`src/rtl/lcd_rx_pkg.sv`:
```
// Shared opcodes, receiver state encoding and default display geometry for the
// LCD serial write-link receiver.
package lcd_rx_pkg;

    localparam int PAGE_W_DEF = 3;
    localparam int COL_W_DEF  = 7;

    localparam logic [7:0] CMD_PAGE_BASE = 8'hB0;
    localparam logic [7:0] CMD_COLH_BASE = 8'h10;
    localparam logic [7:0] CMD_COLL_BASE = 8'h00;
    localparam logic [7:0] CMD_DISP_OFF  = 8'hAE;
    localparam logic [7:0] CMD_DISP_ON   = 8'hAF;

    typedef enum logic [1:0] {
        ST_IDLE   = 2'd0,
        ST_SHIFT  = 2'd1,
        ST_DECODE = 2'd2
    } rx_state_t;

    // Page select covers B0..B7; the low three bits carry the page.
    function automatic logic is_page_cmd(input logic [7:0] b);
        return (b & 8'hF8) == CMD_PAGE_BASE;
    endfunction

    function automatic logic is_colh_cmd(input logic [7:0] b);
        return (b & 8'hF0) == CMD_COLH_BASE;
    endfunction

    function automatic logic is_coll_cmd(input logic [7:0] b);
        return (b & 8'hF0) == CMD_COLL_BASE;
    endfunction

endpackage

```
`src/rtl/lcd_spi_deser.sv`:
```
// Serial byte deserialiser: sck rise detect, MSB-first shift register and cs framing.
// With LCD_SERIAL_RX_ERR_EN defined it also flags cs rising mid-byte.
module lcd_spi_deser
    import lcd_rx_pkg::*;
(
    input  logic       clk,
    input  logic       rst,
    input  logic       sck,
    input  logic       sda,
    input  logic       rs,
    input  logic       cs,
    output logic       byte_vld,
    output logic [7:0] rx_byte,
    output logic       rs_lat
`ifdef LCD_SERIAL_RX_ERR_EN
    ,
    output logic       frame_err
`endif
);

    logic      sck_q;
    logic [2:0] bit_cnt;
    logic [6:0] shift;
    rx_state_t state;

    logic rise_s;
    logic last_bit_s;

    assign rise_s     = sck & ~sck_q & ~cs;
    assign last_bit_s = rise_s && (bit_cnt == 3'd7);

    // Completed byte is presented in the cycle its 8th bit is sampled, so the
    // decoder can register its strobes on that same edge.
    always_comb begin
        byte_vld = last_bit_s;
        rx_byte  = {shift, sda};
        rs_lat   = rs;
    end

`ifdef LCD_SERIAL_RX_ERR_EN
    // cs high is only seen with a non-zero count on the first cycle of a mid-byte abort
    always_comb begin
        frame_err = cs && (bit_cnt != 3'd0);
    end
`endif

    // Edge detect, shift register, bit counter and framing state
    always_ff @(posedge clk or posedge rst) begin
        if (rst) begin
            sck_q   <= 1'b0;
            bit_cnt <= 3'd0;
            shift   <= 7'd0;
            state   <= ST_IDLE;
        end else begin
            sck_q <= sck;
            if (cs) begin
                bit_cnt <= 3'd0;
                shift   <= 7'd0;
                state   <= ST_IDLE;
            end else begin
                // A rise is accepted in every state so one landing on DECODE is not lost.
                if (rise_s) begin
                    shift   <= {shift[5:0], sda};
                    bit_cnt <= last_bit_s ? 3'd0 : bit_cnt + 3'd1;
                end else begin
                    bit_cnt <= bit_cnt;
                end
                case (state)
                    ST_IDLE:   state <= ST_SHIFT;
                    ST_SHIFT:  state <= last_bit_s ? ST_DECODE : ST_SHIFT;
                    ST_DECODE: state <= ST_SHIFT;
                    default:   state <= ST_IDLE;
                endcase
            end
        end
    end

endmodule

```
`src/rtl/lcd_serial_rx.sv`:
```
// LCD serial write-link receiver: decodes page/column commands, writes data bytes
// to a frame-buffer port with column auto-increment. Optional: LCD_SERIAL_RX_ERR_EN.
module lcd_serial_rx
    import lcd_rx_pkg::*;
#(
    parameter int PAGE_W = PAGE_W_DEF,
    parameter int COL_W  = COL_W_DEF
) (
    input  logic                      sys_clk,
    input  logic                      sys_rst,
    input  logic                      sck,
    input  logic                      sda,
    input  logic                      rs,
    input  logic                      cs,
    output logic                      fb_we,
    output logic [PAGE_W+COL_W-1:0]   fb_addr,
    output logic [7:0]                fb_data,
    output logic                      cmd_valid,
    output logic [7:0]                cmd_byte,
    output logic                      disp_on,
    output logic                      err_frame
);

    logic              byte_vld_s;
    logic [7:0]        rx_byte_s;
    logic              rs_lat_s;
    logic [PAGE_W-1:0] page_r;
    logic [COL_W-1:0]  col_r;

`ifdef LCD_SERIAL_RX_ERR_EN
    logic frame_err_s;
`endif

    lcd_spi_deser u_deser (
        .clk      (sys_clk),
        .rst      (sys_rst),
        .sck      (sck),
        .sda      (sda),
        .rs       (rs),
        .cs       (cs),
        .byte_vld (byte_vld_s),
        .rx_byte  (rx_byte_s),
        .rs_lat   (rs_lat_s)
`ifdef LCD_SERIAL_RX_ERR_EN
        ,
        .frame_err(frame_err_s)
`endif
    );

    // Registered decode of each completed byte into writes, address updates and command strobes
    always_ff @(posedge sys_clk or posedge sys_rst) begin
        if (sys_rst) begin
            fb_we     <= 1'b0;
            fb_addr   <= '0;
            fb_data   <= 8'd0;
            cmd_valid <= 1'b0;
            cmd_byte  <= 8'd0;
            disp_on   <= 1'b0;
            page_r    <= '0;
            col_r     <= '0;
        end else begin
            fb_we     <= 1'b0;
            cmd_valid <= 1'b0;
            if (byte_vld_s) begin
                if (rs_lat_s) begin
                    fb_we   <= 1'b1;
                    fb_addr <= {page_r, col_r};
                    fb_data <= rx_byte_s;
                    col_r   <= col_r + COL_W'(1);
                end else if (is_page_cmd(rx_byte_s)) begin
                    page_r <= rx_byte_s[PAGE_W-1:0];
                end else if (is_colh_cmd(rx_byte_s)) begin
                    // byte[3] is deliberately ignored: only three high column bits exist
                    col_r[COL_W-1:4] <= rx_byte_s[COL_W-5:0];
                end else if (is_coll_cmd(rx_byte_s)) begin
                    col_r[3:0] <= rx_byte_s[3:0];
                end else begin
                    cmd_valid <= 1'b1;
                    cmd_byte  <= rx_byte_s;
                    case (rx_byte_s)
                        CMD_DISP_OFF: disp_on <= 1'b0;
                        CMD_DISP_ON:  disp_on <= 1'b1;
                        default:      disp_on <= disp_on;
                    endcase
                end
            end else begin
                col_r <= col_r;
            end
        end
    end

`ifdef LCD_SERIAL_RX_ERR_EN
    // Sticky framing error, cleared only by reset
    always_ff @(posedge sys_clk or posedge sys_rst) begin
        if (sys_rst) begin
            err_frame <= 1'b0;
        end else if (frame_err_s) begin
            err_frame <= 1'b1;
        end else begin
            err_frame <= err_frame;
        end
    end
`else
    assign err_frame = 1'b0;
`endif

endmodule

```
`config.mk`:
```
export PLATFORM = asap7
export DESIGN_NAME = lcd_serial_rx
export DESIGN_NICKNAME = d
export VERILOG_FILES = /design/src/rtl/lcd_rx_pkg.sv /design/src/rtl/lcd_spi_deser.sv /design/src/rtl/lcd_serial_rx.sv
export SDC_FILE = /design/constraint.sdc
export NUM_CORES = 1
export LEC_CHECK = 0
export BUFFER_PORTS_ARGS = -buffer_cell BUFx2_ASAP7_75t_R
export CAP_MARGIN = 20
export CORE_ASPECT_RATIO = 0.75
export CORE_MARGIN = 1
export CORE_UTILIZATION = 55
export CORNER = TC
export DETAILED_ROUTE_END_ITERATION = 8
export GPL_TIMING_DRIVEN = 1
export HOLD_SLACK_MARGIN = 15.0
export PLACE_DENSITY_LB_ADDON = 0.12
export SLEW_MARGIN = 30
export SYNTH_ARGS = -nofsm -noshare
export SYNTH_HDL_FRONTEND = slang
export SYNTH_HIERARCHICAL = 1
export SYNTH_MINIMUM_KEEP_SIZE = 0
export SYNTH_SLANG_ARGS = --single-unit
```
`constraint.sdc`:
```
# times in ps, capacitances in fF
create_clock -name sys_clk -period 470 [get_ports sys_clk]
set_input_delay 94 -clock sys_clk [delete_from_list [all_inputs] [get_ports sys_clk]]
set_output_delay 94 -clock sys_clk [all_outputs]
set_load 5 [all_outputs]
```
== Yosys cells after proc, flatten, opt, wreduce, memory -nomap -nowiden ==
Cells that the tools add are included.

* Bitwise operators: 8
* Reductions and logical operators: 12
* Equality and inequality tests: 7
* Muxes and demuxes: 18
* Add/sub/neg operators: 2

{| class="wikitable"
|+ Operators with widths
! kind !! number
|-
| $mux W7 || 4
|-
| $eq A8 B8 Y1 const B || 2
|-
| $mux W3 || 4
|-
| $logic_not A8 Y1 || 1
|-
| $mux W4 || 2
|-
| $reduce_bool A2 Y1 || 4
|-
| $add A7 B1 Y7 const B || 1
|-
| $mux W1 || 7
|-
| $not A1 Y1 || 6
|-
| $reduce_and A3 Y1 || 2
|-
| $reduce_and A6 Y1 || 1
|-
| $eq A5 B5 Y1 const B || 1
|-
| $reduce_and A5 Y1 || 1
|-
| $eq A4 B1 Y1 const B || 1
|-
| $ne A2 B2 Y1 const B || 2
|-
| $reduce_and A4 Y1 || 1
|-
| $add A3 B1 Y3 const B || 1
|-
| $eq A3 B3 Y1 const B || 1
|-
| $and A1 B1 Y1 || 2
|-
| $pmux W1 S2 || 1
|-
| $reduce_and A2 Y1 || 1
|-
| $logic_and A1 B1 Y1 || 1
|}

* Bits in registers: 50
* Word-level logic and storage cells: 59

== Depth between registers and ports, before layout ==
Gate-level depths: netlist of run 1.

* Word-level depth: 7
* Mapped depth: 10
* Depth with buffers taken out: 8

== Modules after synthesis ==
The synthesis of run 1 kept the hierarchy.

{| class="wikitable"
|+ By module, submodules not included
! module !! sequential area each (µm²) !! area each (µm²) !! cells an instance !! times used
|-
| lcd_serial_rx || 14.784 || 28.548 || 199 || 1
|-
| lcd_spi_deser || 4.170 || 7.786 || 50 || 1
|}

== Least setup slack after synthesis of run 1 ==
Ideal clock, no wire load.

* Path kind: in2reg
* From: in sck
* To: reg col_r[6]
* Library setup time: 25.7 ps
* Required time: 444.3 ps
* Data arrival time: 293.1 ps
* Stages on the path: 10
* Slack: 151.2 ps
* Cells stage by stage: NAND2x2 -> BUFx12f -> OR4x1 -> INVx2 -> BUFx3 -> NAND2x1 -> INVx2 -> AND2x2 -> AO221x1 -> OAI21x1

* Longest elaborated chain between the ends: 4

{| class="wikitable"
|+ Ends and longest elaborated chain
! item !! RTL line !! RTL
|-
| start, declared || lcd_serial_rx.sv:11 || <nowiki>input logic sck,</nowiki>
|-
| $and A1 B1 Y1 (2 in a row) || lcd_spi_deser.sv:29 || <nowiki>assign rise_s = sck & ~sck_q & ~cs;</nowiki>
|-
| $logic_and A1 B1 Y1 || lcd_spi_deser.sv:30 || <nowiki>assign last_bit_s = rise_s && (bit_cnt == 3'd7);</nowiki>
|-
| named net byte_vld_s || lcd_serial_rx.sv:24 || <nowiki>logic byte_vld_s;</nowiki>
|-
| $reduce_and A3 Y1 (no source line) || -- ||
|-
| end signal, assigned || lcd_serial_rx.sv:69 || <nowiki>col_r <= col_r + COL_W'(1);</nowiki>
|-
| end signal, assigned by index || lcd_serial_rx.sv:74 || <nowiki>col_r[COL_W-1:4] <= rx_byte_s[COL_W-5:0];</nowiki>
|-
| end signal, assigned || lcd_serial_rx.sv:87 || <nowiki>col_r <= col_r;</nowiki>
|-
| end, declared || lcd_serial_rx.sv:28 || <nowiki>logic [COL_W-1:0] col_r;</nowiki>
|}

The timed path passes the listed nets, and every way through them passes these cells.
A chain may end at the register's enable or synchronous reset.

== Final worst setup path of run 1 ==
* From: reg u_deser.bit_cnt[0]
* To: reg fb_addr[2]

* Longest elaborated chain between the ends: 3

{| class="wikitable"
|+ Ends and longest elaborated chain
! item !! RTL line !! RTL
|-
| start, declared || lcd_spi_deser.sv:22 || <nowiki>logic [2:0] bit_cnt;</nowiki>
|-
| start signal, assigned || lcd_spi_deser.sv:64 || <nowiki>bit_cnt <= last_bit_s ? 3'd0 : bit_cnt + 3'd1;</nowiki>
|-
| start signal, assigned || lcd_spi_deser.sv:66 || <nowiki>bit_cnt <= bit_cnt;</nowiki>
|-
| $eq A3 B3 Y1 || lcd_spi_deser.sv:30 ||
|-
| $logic_and A1 B1 Y1 || lcd_spi_deser.sv:30 ||
|-
| named net byte_vld_s || lcd_serial_rx.sv:24 ||
|-
| $reduce_and A2 Y1 (no source line) || -- ||
|-
| end signal, assigned || lcd_serial_rx.sv:67 || <nowiki>fb_addr <= {page_r, col_r};</nowiki>
|-
| end, declared || lcd_serial_rx.sv:16 || <nowiki>output logic [PAGE_W+COL_W-1:0] fb_addr,</nowiki>
|}

The timed path passes the listed nets, and every way through them passes these cells.

==> flow_metrics.tcl, run 1 <==
set metrics [dict create \
    htree_levels 2 \
    rsz0062_at_grt "false" \
    postCtsHoldBufs 0 \
    grt_max_degree 23 \
    final-max-slew-violation-count 0 \
    core-area_um2 63.1 \
    routedWlPerCell_um 1.65 \
    crit_fanout 18 \
    cts_max_path_buffers 2 \
    postRouteAntennaNets 0 \
    grt_usage 0.0795 \
    grt_pass1_vias 2131 \
    ys.flop_type "DFFASRHQNx1" \
    syn_area_um2 36.3 \
    dieArea_um2 103 \
    ys_seq_area_frac 0.522 \
    gp_congestion 0.547 \
    cap_violations 0 \
    final_cells 381 \
    grt_pass1_wl_mm 1.01 \
    r2r-end "fb_addr[2]$_DFFE_PP0P_" \
    status "completed" \
    postCtsSetupBuffers 0 \
    synth_area_leaders "DFFASRHQNx1 (52%), OA21x2 (8.1%), INVx1 (6.6%)" \
    dp_hpwl_um 470 \
    io_pins 36 \
    row_count 25 \
    clk_latency_ps 57 \
    ys_async_sr_fraction 1.00 \
    start_util 0.576 \
    detail_route.first_pass.iterations 4 \
    synthSimpleGateAreaFrac 0.177 \
    die_x_um 11.4 \
    cts.reportedPaths.clkPinSlew_ps 41 \
    synth_comb_area_leader "compound AO/OA/AOI/OAI gates" \
    pwr_density_cell_nw_per_um2 4010 \
    min_path_type "in2reg" \
    worstMarginPinSlew_ps 195 \
    period_needed_ps 358 \
    nets 336 \
    finalSetupViolCount 0 \
    maxSlewHeadroom 0.390 \
    synthToLayoutAreaGrowth_pct 16.1 \
    die_h_um 9.04 \
    min_from "sck" \
    clock.fmax_mhz 2790 \
    syn_avg_cell_area_um2 0.146 \
    leakagePower_nw 32.4 \
    synth_compound_area_frac 0.187 \
    hold_viol 0 \
    cts_buffers 5 \
    synth_largest_area_cell "DFFASRHQNx1" \
    cts_root_buf "BUFx2" \
    irDropWorstVdd_mv 1.30 \
    wl_m3_um 271 \
    drt-total-wl_um 629 \
    cts_tree "built" \
    drc_errors 0 \
    dp.cells 373 \
    yosys-top-cells-count "INVx1 (55), DFFASRHQNx1 (50), OA21x2 (29)" \
    ys_ff_latch 50 \
    endpoint_kind "register" \
    first_iter_violations 87 \
    wl_m4_um 90 \
    crit_type "reg2reg" \
    crit_path_start_kind "register" \
    grt_overflow_total 0 \
    antenna_cells 0 \
    yosysTopAreaCellShare 0.522 \
    num_vias 2466 \
    final_util 0.669 \
    viasPerCell 6.47 \
    setup_ws_ps 112 \
    drive_above_1_share 0.308 \
    synth_fa_ha_area_frac 0 \
    crit_required_ps 511 \
    syn_inst 249 \
    io_buffers 34 \
    yosys_warnings 33 \
    hold_depth 1 \
    arrival_ps 399 \
    fin_crit_sh 0.762 \
    totalNegativeSetupSlack_ps 0 \
    clock_sinks 50 \
    reg2reg_from "u_deser/bit_cnt[0]$_DFFE_PP0P_" \
    reg2regPathDepth 7 \
    place_ws_ps 105 \
    synth-xor-area-share 0.00482 \
    cts_resized 0 \
    fill_cells 360 \
    skew_ps 5.51 \
    routedLengthm2_um 246 \
    yosysMostFrequentCell "INVx1" \
    yosysUniqueCellTypes 37 \
    min_to "u_deser/sck_q$_DFF_PP0_" \
    r2r_slack_ps 112 \
]
==> per-layer routing <==
layer | up-vias | track usage | part of all wire
M1 | 912 | - | -
M7 | - | 0 | 0
M5 | 2 | 0.0272 | 0.032
M6 | 0 | 0 | 0
M3 | 201 | 0.128 | 0.43
M4 | 27 | 0.0323 | 0.14
M2 | 1324 | 0.208 | 0.39
==> per-stage QoR <==
stage	total power [mW]	hold WS, ps	area, um2
2_1_floorplan	0.103	56.2	38.4
3_3_place_gp	0.105	60.8	41.4
3_5_place_dp	0.106	61.4	41.4
4_1_cts	0.170	32.2	42.2
5_1_grt	0.175	27.7	42.2
6_report	0.169	33.3	42.2
==> worst max-delay path, cell delays in order (launching register included) <==
cell	delay, ps
DFFASRHQNx1	80
OR2x2	36
OR4x1	43
INVx2	26
NAND2x1	29
INVx2	42
BUFx3	49
OA21x2	31
==> cell type report <==
| cell class | instances | area [um2] | area share |
|---|---|---|---|
| Clock buffer | 8 | 0.816 | 0.0194 |
| Inverter | 58 | 2.61 | 0.0619 |
| Multi-Input combinational cell | 127 | 13.4 | 0.317 |
| Sequential cell | 50 | 19.0 | 0.449 |
| Tap cell | 50 | 1.46 | 0.0346 |
| Tie cell | 51 | 2.23 | 0.0529 |
| Timing Repair Buffer | 37 | 2.74 | 0.0650 |
==> state kept, by name (all words and copies together), names as in the netlist <==
signal and flops:
cmd_byte 8, cmd_valid 1, col_r 7, disp_on 1, fb_addr 10, fb_data 8
fb_we 1, page_r 3, u_deser/bit_cnt 3, u_deser/sck_q 1, u_deser/shift 7
==> where the power goes <==
part | total, mW | internal, mW | leakage [nW] | switching, mW
Combinational | 0.0211 | 0.00610 | 23.7 | 0.0149
Clock | 0.0665 | 0.0289 | 0.955 | 0.0376
Sequential | 0.0818 | 0.0800 | 7.77 | 0.00173
Total | 0.169 | 0.115 | 32.4 | 0.0542
==> placed cells by master (no fill, tap or decap), types with 2 or more instances in the layout <==
cell type / n
AO32x1: 2
OR4x1: 3
OA21x2: 29
NOR2x1: 2
TIEHIx1: 50
INVx2: 2
NOR3x1: 2
OA211x2: 8
AND4x1: 2
DFFASRHQNx1: 50
AO221x1: 5
OR3x1: 7
AO21x1: 6
BUFx2: 40
AND3x1: 8
NAND2x1: 24
AND2x2: 3
INVx1: 55
OAI21x1: 6
OR2x2: 6
BUFx3: 3
AO222x2: 2
AOI21x1: 3
==> kinds of logic after synthesis <==
kind of cell	count (synthesis)
and+or+nand+nor	65
xor gates and xnor gates	1
DFF	50
AOI/OAI and AO/OA	61
other	3
buffers and inverters	69
==> how the worst max path moves through the flow <==
stage	to	slack, ps	startpoint	cells after the start
4_1_cts	fb_addr[2]$_DFFE_PP0P_	112	u_deser/bit_cnt[0]$_DFFE_PP0P_	7
2_1_floorplan	col_r[6]$_DFFE_PP0P_	151	sck	10
3_3_place_gp	fb_addr[2]$_DFFE_PP0P_	110	sck	8
3_5_place_dp	fb_addr[4]$_DFFE_PP0P_	105	sck	8
5_1_grt	fb_addr[2]$_DFFE_PP0P_	96	u_deser/bit_cnt[0]$_DFFE_PP0P_	7
6_report	fb_addr[2]$_DFFE_PP0P_	112	u_deser/bit_cnt[0]$_DFFE_PP0P_	7
(Power assumes the default switching activity.)
==> run 2: changes to the inputs <==
==> constraint.sdc (replaced) <==
# times in ps, capacitances in fF
create_clock -name sys_clk -period 350 [get_ports sys_clk]
set_input_delay 70 -clock sys_clk [delete_from_list [all_inputs] [get_ports sys_clk]]
set_output_delay 70 -clock sys_clk [all_outputs]
set_load 5 [all_outputs]
==> flow_metrics.tcl, run 2 (synthesis results as in run 1) <==
set metrics [dict create \
    cts.reportedPaths.clkPinSlew_ps 41 \
    min_path_type "in2reg" \
    io_buffers 34 \
    rsz0062_at_grt "false" \
    num_vias 2425 \
    crit_fanout 11 \
    grt_usage 0.0818 \
    cts_tree "built" \
    grtUsagem2 0.209 \
    postRouteAntennaNets 0 \
    top_register "fb_addr" \
    viasPerCell 6.33 \
    multiInputGateArea_um2 13.4 \
    wl_m4_um 75 \
    crit_path_start_kind "register" \
    clock.fmax_mhz 2950 \
    htree_levels 2 \
    grt_overflow_total 0 \
    mostFrequentLayoutCells "INVx1 (55), DFFASRHQNx1 (50), TIEHIx1 (50), BUFx2 (41), OA21x2 (29)" \
    fill_cells 351 \
    dieArea_um2 103 \
    io_pins 36 \
    first_iter_violations 83 \
    die_x_um 11.4 \
    maxSlewHeadroom 0.606 \
    cts_resized 0 \
    cts_buffers 5 \
    detail_route.first_pass.iterations 4 \
    routedWlPerCell_um 1.63 \
    status "completed" \
    fin_crit_sh 0.970 \
    core-area_um2 63.1 \
    cts_root_buf "BUFx2" \
    row_count 25 \
    cts_max_path_buffers 2 \
    grtUsagem4 0.0315 \
    nets 338 \
    totalNegativeSetupSlack_ps 0 \
    total_power_uw 228 \
    use_m3 0.140 \
    cap_violations 0 \
    clk_latency_ps 57 \
    largest_reg_flops 10 \
    drt-total-wl_um 626 \
    r2r_slack_ps 11 \
    die_h_um 9.04 \
    antenna_cells 0 \
    hold_viol 0 \
    top_usage_layer "M2" \
    final-max-slew-violation-count 0 \
    crit_required_ps 392 \
    drc_errors 0 \
    leakagePower_nw 32.7 \
    routedLengthm2_um 256 \
    arrival_ps 382 \
    period_needed_ps 339 \
    grt_pass1_vias 2216 \
    skew_ps 4.94 \
    synthToLayoutAreaGrowth_pct 16.5 \
    wl_m3_um 277 \
    irDropWorstVdd_mv 1.70 \
    start_util 0.576 \
    grt_pass1_wl_mm 1.05 \
    drive_above_1_share 0.312 \
    seqCellArea_um2 19.0 \
    finalSetupViolCount 0 \
    crit_type "reg2reg" \
    gp_congestion 0.541 \
    final_common_cell "INVx1" \
    grt_max_degree 40 \
    pwr_density_cell_nw_per_um2 5380 \
    endpoint_kind "register" \
    clock_sinks 50 \
    final_util 0.671 \
    dp_hpwl_um 455 \
    worstMarginPinSlew_ps 126 \
    top_regs "fb_addr (10), cmd_byte (8), fb_data (8)" \
]
[run 2: cell types whose count changed in the layout (fill, tap and decap cells not counted)]
cell   previous run  this run
BUFx3             3         4
BUFx2            40        41
[run 2: final timing paths]
check	start	end	cells after the start
min reg2reg	fb_addr[0]$_DFFE_PP0P_	fb_addr[0]$_DFFE_PP0P_	1
min	sck	u_deser/sck_q$_DFF_PP0_	2
max in group asynchronous	sys_rst	fb_addr[1]$_DFFE_PP0P_	3
max	u_deser/bit_cnt[0]$_DFFE_PP0P_	cmd_byte[7]$_DFFE_PP0P_	8
max reg2reg	u_deser/bit_cnt[0]$_DFFE_PP0P_	cmd_byte[7]$_DFFE_PP0P_	8
min in group asynchronous	sys_rst	u_deser/shift[4]$_DFFE_PP0P_	2
[run 2: metal layers]
layer  vias to the layer above  share of wire
M1                         915              -
M2                        1318           0.41
M3                         169           0.44
M4                          23           0.12
M5                           0          0.026
M6                           0              0
M7                           -              0
[run 2: layout make-up]
cell class	instances	share of cell area
Inverter	58	0.0616
Timing Repair Buffer	39	0.0685
Clock buffer	8	0.0193
Tap cell	50	0.0344
Tie cell	51	0.0527
Multi-Input combinational cell	127	0.316
Sequential cell	50	0.448
[run 2: stage by stage]
step / cell area, um2 / setup WS, ps / hold WS (ps) / instances
final: 42.3 / 10.6 / 26.3 / 383
after global routing: 42.3 / 0.794 / 21.6 / 383
after CTS: 42.3 / 14.2 / 25.0 / 383
after detailed placement: 41.5 / 22.0 / 59.2 / 374
after global placement: 41.5 / 26.8 / 59.5 / 374
after floorplan: 38.4 / 53.9 / 56.2 / 297
[run 2: worst max-delay path, cell delays in order (launching register included)]
cell,delay [ps]
DFFASRHQNx1,80
OR2x2,36
OR4x1,42
INVx2,26
INVx1,21
OR3x1,48
OR2x6,36
INVx4,11
OA21x2,22
[run 2: repair_timing]
item                      CTS  global route
hold endpoints to repair    1             0
setup buffers               0             0
hold buffers                1             0
[run 2: power by group]
group | leakage [nW] | switching [mW] | total [mW] | internal [mW]
clock network | 0.955 | 0.0509 | 0.0898 | 0.0388
registers | 7.77 | 0.00228 | 0.110 | 0.107
logic | 23.9 | 0.0200 | 0.0283 | 0.00833
==> run 3: changes to the inputs <==
--- a/config.mk
+++ b/config.mk
@@ -7,7 +7,6 @@
 export LEC_CHECK = 0
 export BUFFER_PORTS_ARGS = -buffer_cell BUFx2_ASAP7_75t_R
 export CAP_MARGIN = 20
-export CORE_ASPECT_RATIO = 0.75
 export CORE_MARGIN = 1
 export CORE_UTILIZATION = 55
 export CORNER = TC
==> flow_metrics.tcl, run 3 (synthesis results as in run 1) <==
set metrics [dict create \
    path_cells "OR2x2 > OR4x1 > INVx2 > INVx1 > OR3x1 > OR2x6 > INVx4 > OA21x2" \
    totalNegativeSetupSlack_ps 0 \
    p_int_uw 136 \
    grt_overflow_total 0 \
    core-area_um2 63.4 \
    synthToLayoutAreaGrowth_pct 16.3 \
    irDropWorstVdd_mv 1.62 \
    cts.reportedPaths.clkPinSlew_ps 39 \
    dieArea_um2 103 \
    postRouteAntennaNets 0 \
    cts_tree "built" \
    top_register "fb_addr" \
    clock_sinks 50 \
    start_util 0.573 \
    grt_max_degree 40 \
    leakagePower_nw 32.2 \
    crit_path_start_kind "register" \
    endpoint_kind "register" \
    first_iter_violations 60 \
    cts_root_buf "BUFx2" \
    grt_pass1_vias 2127 \
    crit_type "reg2reg" \
    comb_power_share 0.137 \
    sw_frac_of_total 0.338 \
    routedWlPerCell_um 1.54 \
    final_util 0.666 \
    period_needed_ps 341 \
    final_common_cell "INVx1" \
    num_vias 2361 \
    io_pins 36 \
    routedLengthm2_um 225 \
    rsz0062_at_grt "false" \
    max_stage_delay_ps 79 \
    min_path_type "in2async" \
    hold_viol 0 \
    fill_cells 355 \
    htree_levels 2 \
    skew_ps 4.92 \
    pwr-share-seq 0.534 \
    grt_usage 0.0761 \
    wl_m3_um 288 \
    dp_hpwl_um 445 \
    clockPowerShare 0.329 \
    largest_reg_flops 10 \
    crit_required_ps 390 \
    fin_crit_sh 0.975 \
    pwr_density_cell_nw_per_um2 4870 \
    clk_latency_ps 55 \
    slowest_stage "DFFASRHQNx1" \
    mostFrequentLayoutCells "INVx1 (55), DFFASRHQNx1 (50), TIEHIx1 (50), BUFx2 (42), OA21x2 (29)" \
    setup_ws_ps 8.66 \
    cts_resized 0 \
    place_ws_ps 18.2 \
    status "completed" \
    maxSlewHeadroom 0.590 \
    cts_max_path_buffers 2 \
    drc_errors 0 \
    viasPerCell 6.07 \
    wl_m4_um 63 \
    crit_fanout 11 \
    drive_above_1_share 0.308 \
    gp_congestion 0.516 \
    antenna_cells 0 \
    final-max-slew-violation-count 0 \
    die_h_um 10.1 \
    row_count 29 \
    finalSetupViolCount 0 \
    p_sw_uw 69.4 \
    io_buffers 34 \
    arrival_ps 382 \
    cts_buffers 5 \
    clock.fmax_mhz 2930 \
    dr.max_layer_used "M5" \
    cap_violations 0 \
    worstMarginPinSlew_ps 131 \
    drt-total-wl_um 599 \
    grt_pass1_wl_um 980 \
    detail_route.first_pass.iterations 4 \
    total_power_uw 206 \
    die_x_um 10.1 \
    top_regs "fb_addr (10), cmd_byte (8), fb_data (8)" \
    nets 337 \
]
==> run 3: power groups by stage <==
stage                     Combinational [mW]  Clock, mW  Sequential [mW]
after global placement                0.0275          0            0.114
after detailed placement              0.0277          0            0.114
final                                 0.0281     0.0677            0.110
after floorplan                       0.0249          0            0.114
after global routing                  0.0299     0.0733            0.110
after CTS                             0.0279     0.0697            0.110
==> run 3: critical path: cells and delay by family (launching register included) <==
kind | cells | cell delay (ps)
and+or+nand+nor | 4 | 162
buffers and inverters | 3 | 59
DFF | 1 | 79
AOI/OAI and AO/OA | 1 | 22
==> run 3: path summary, 6_finish.rpt <==
path / startpoint / endpoint / slack (ps) / cells past startpoint
max: u_deser/bit_cnt[0]$_DFFE_PP0P_ / cmd_byte[4]$_DFFE_PP0P_ / 9 / 8
min: sys_rst / u_deser/bit_cnt[0]$_DFFE_PP0P_ / 27 / 2
max reg2reg: u_deser/bit_cnt[0]$_DFFE_PP0P_ / cmd_byte[4]$_DFFE_PP0P_ / 9 / 8
min reg2reg: fb_addr[0]$_DFFE_PP0P_ / fb_addr[0]$_DFFE_PP0P_ / 56 / 1
max in group asynchronous: sys_rst / fb_addr[0]$_DFFE_PP0P_ / 265 / 3
min in group sys_clk: sck / u_deser/sck_q$_DFF_PP0_ / 28 / 2
==> run 3: repair_timing <==
item                      4_1_cts  5_1_grt
hold endpoints to repair        1        0
hold buffers                    1        0
setup buffers                   0        0
==> run 3: metal layers <==
layer,up-vias,GRT usage
M1,912,-
M2,1286,0.178
M3,142,0.144
M4,21,0.0288
M5,0,0.0249
M6,0,0
M7,-,0
==> run 3: final cells by class <==
cell class | count | area, um2 | area share
timing repair buffer | 38 | 2.87 | 0.0680
tap | 58 | 1.69 | 0.0400
multi-input combinational | 127 | 13.4 | 0.317
sequential | 50 | 19.0 | 0.449
clock buffer | 7 | 0.510 | 0.0121
inverter | 58 | 2.61 | 0.0618
tie | 51 | 2.23 | 0.0528
==> run 3: per-stage QoR <==
| step | area, um2 | instances | hold WS (ps) |
|---|---|---|---|
| 2_1_floorplan | 38.4 | 297 | 56.2 |
| 3_3_place_gp | 41.7 | 381 | 58.9 |
| 3_5_place_dp | 41.7 | 381 | 58.6 |
| 4_1_cts | 42.2 | 389 | 26.7 |
| 5_1_grt | 42.2 | 389 | 24.4 |
| 6_report | 42.2 | 389 | 27.3 |
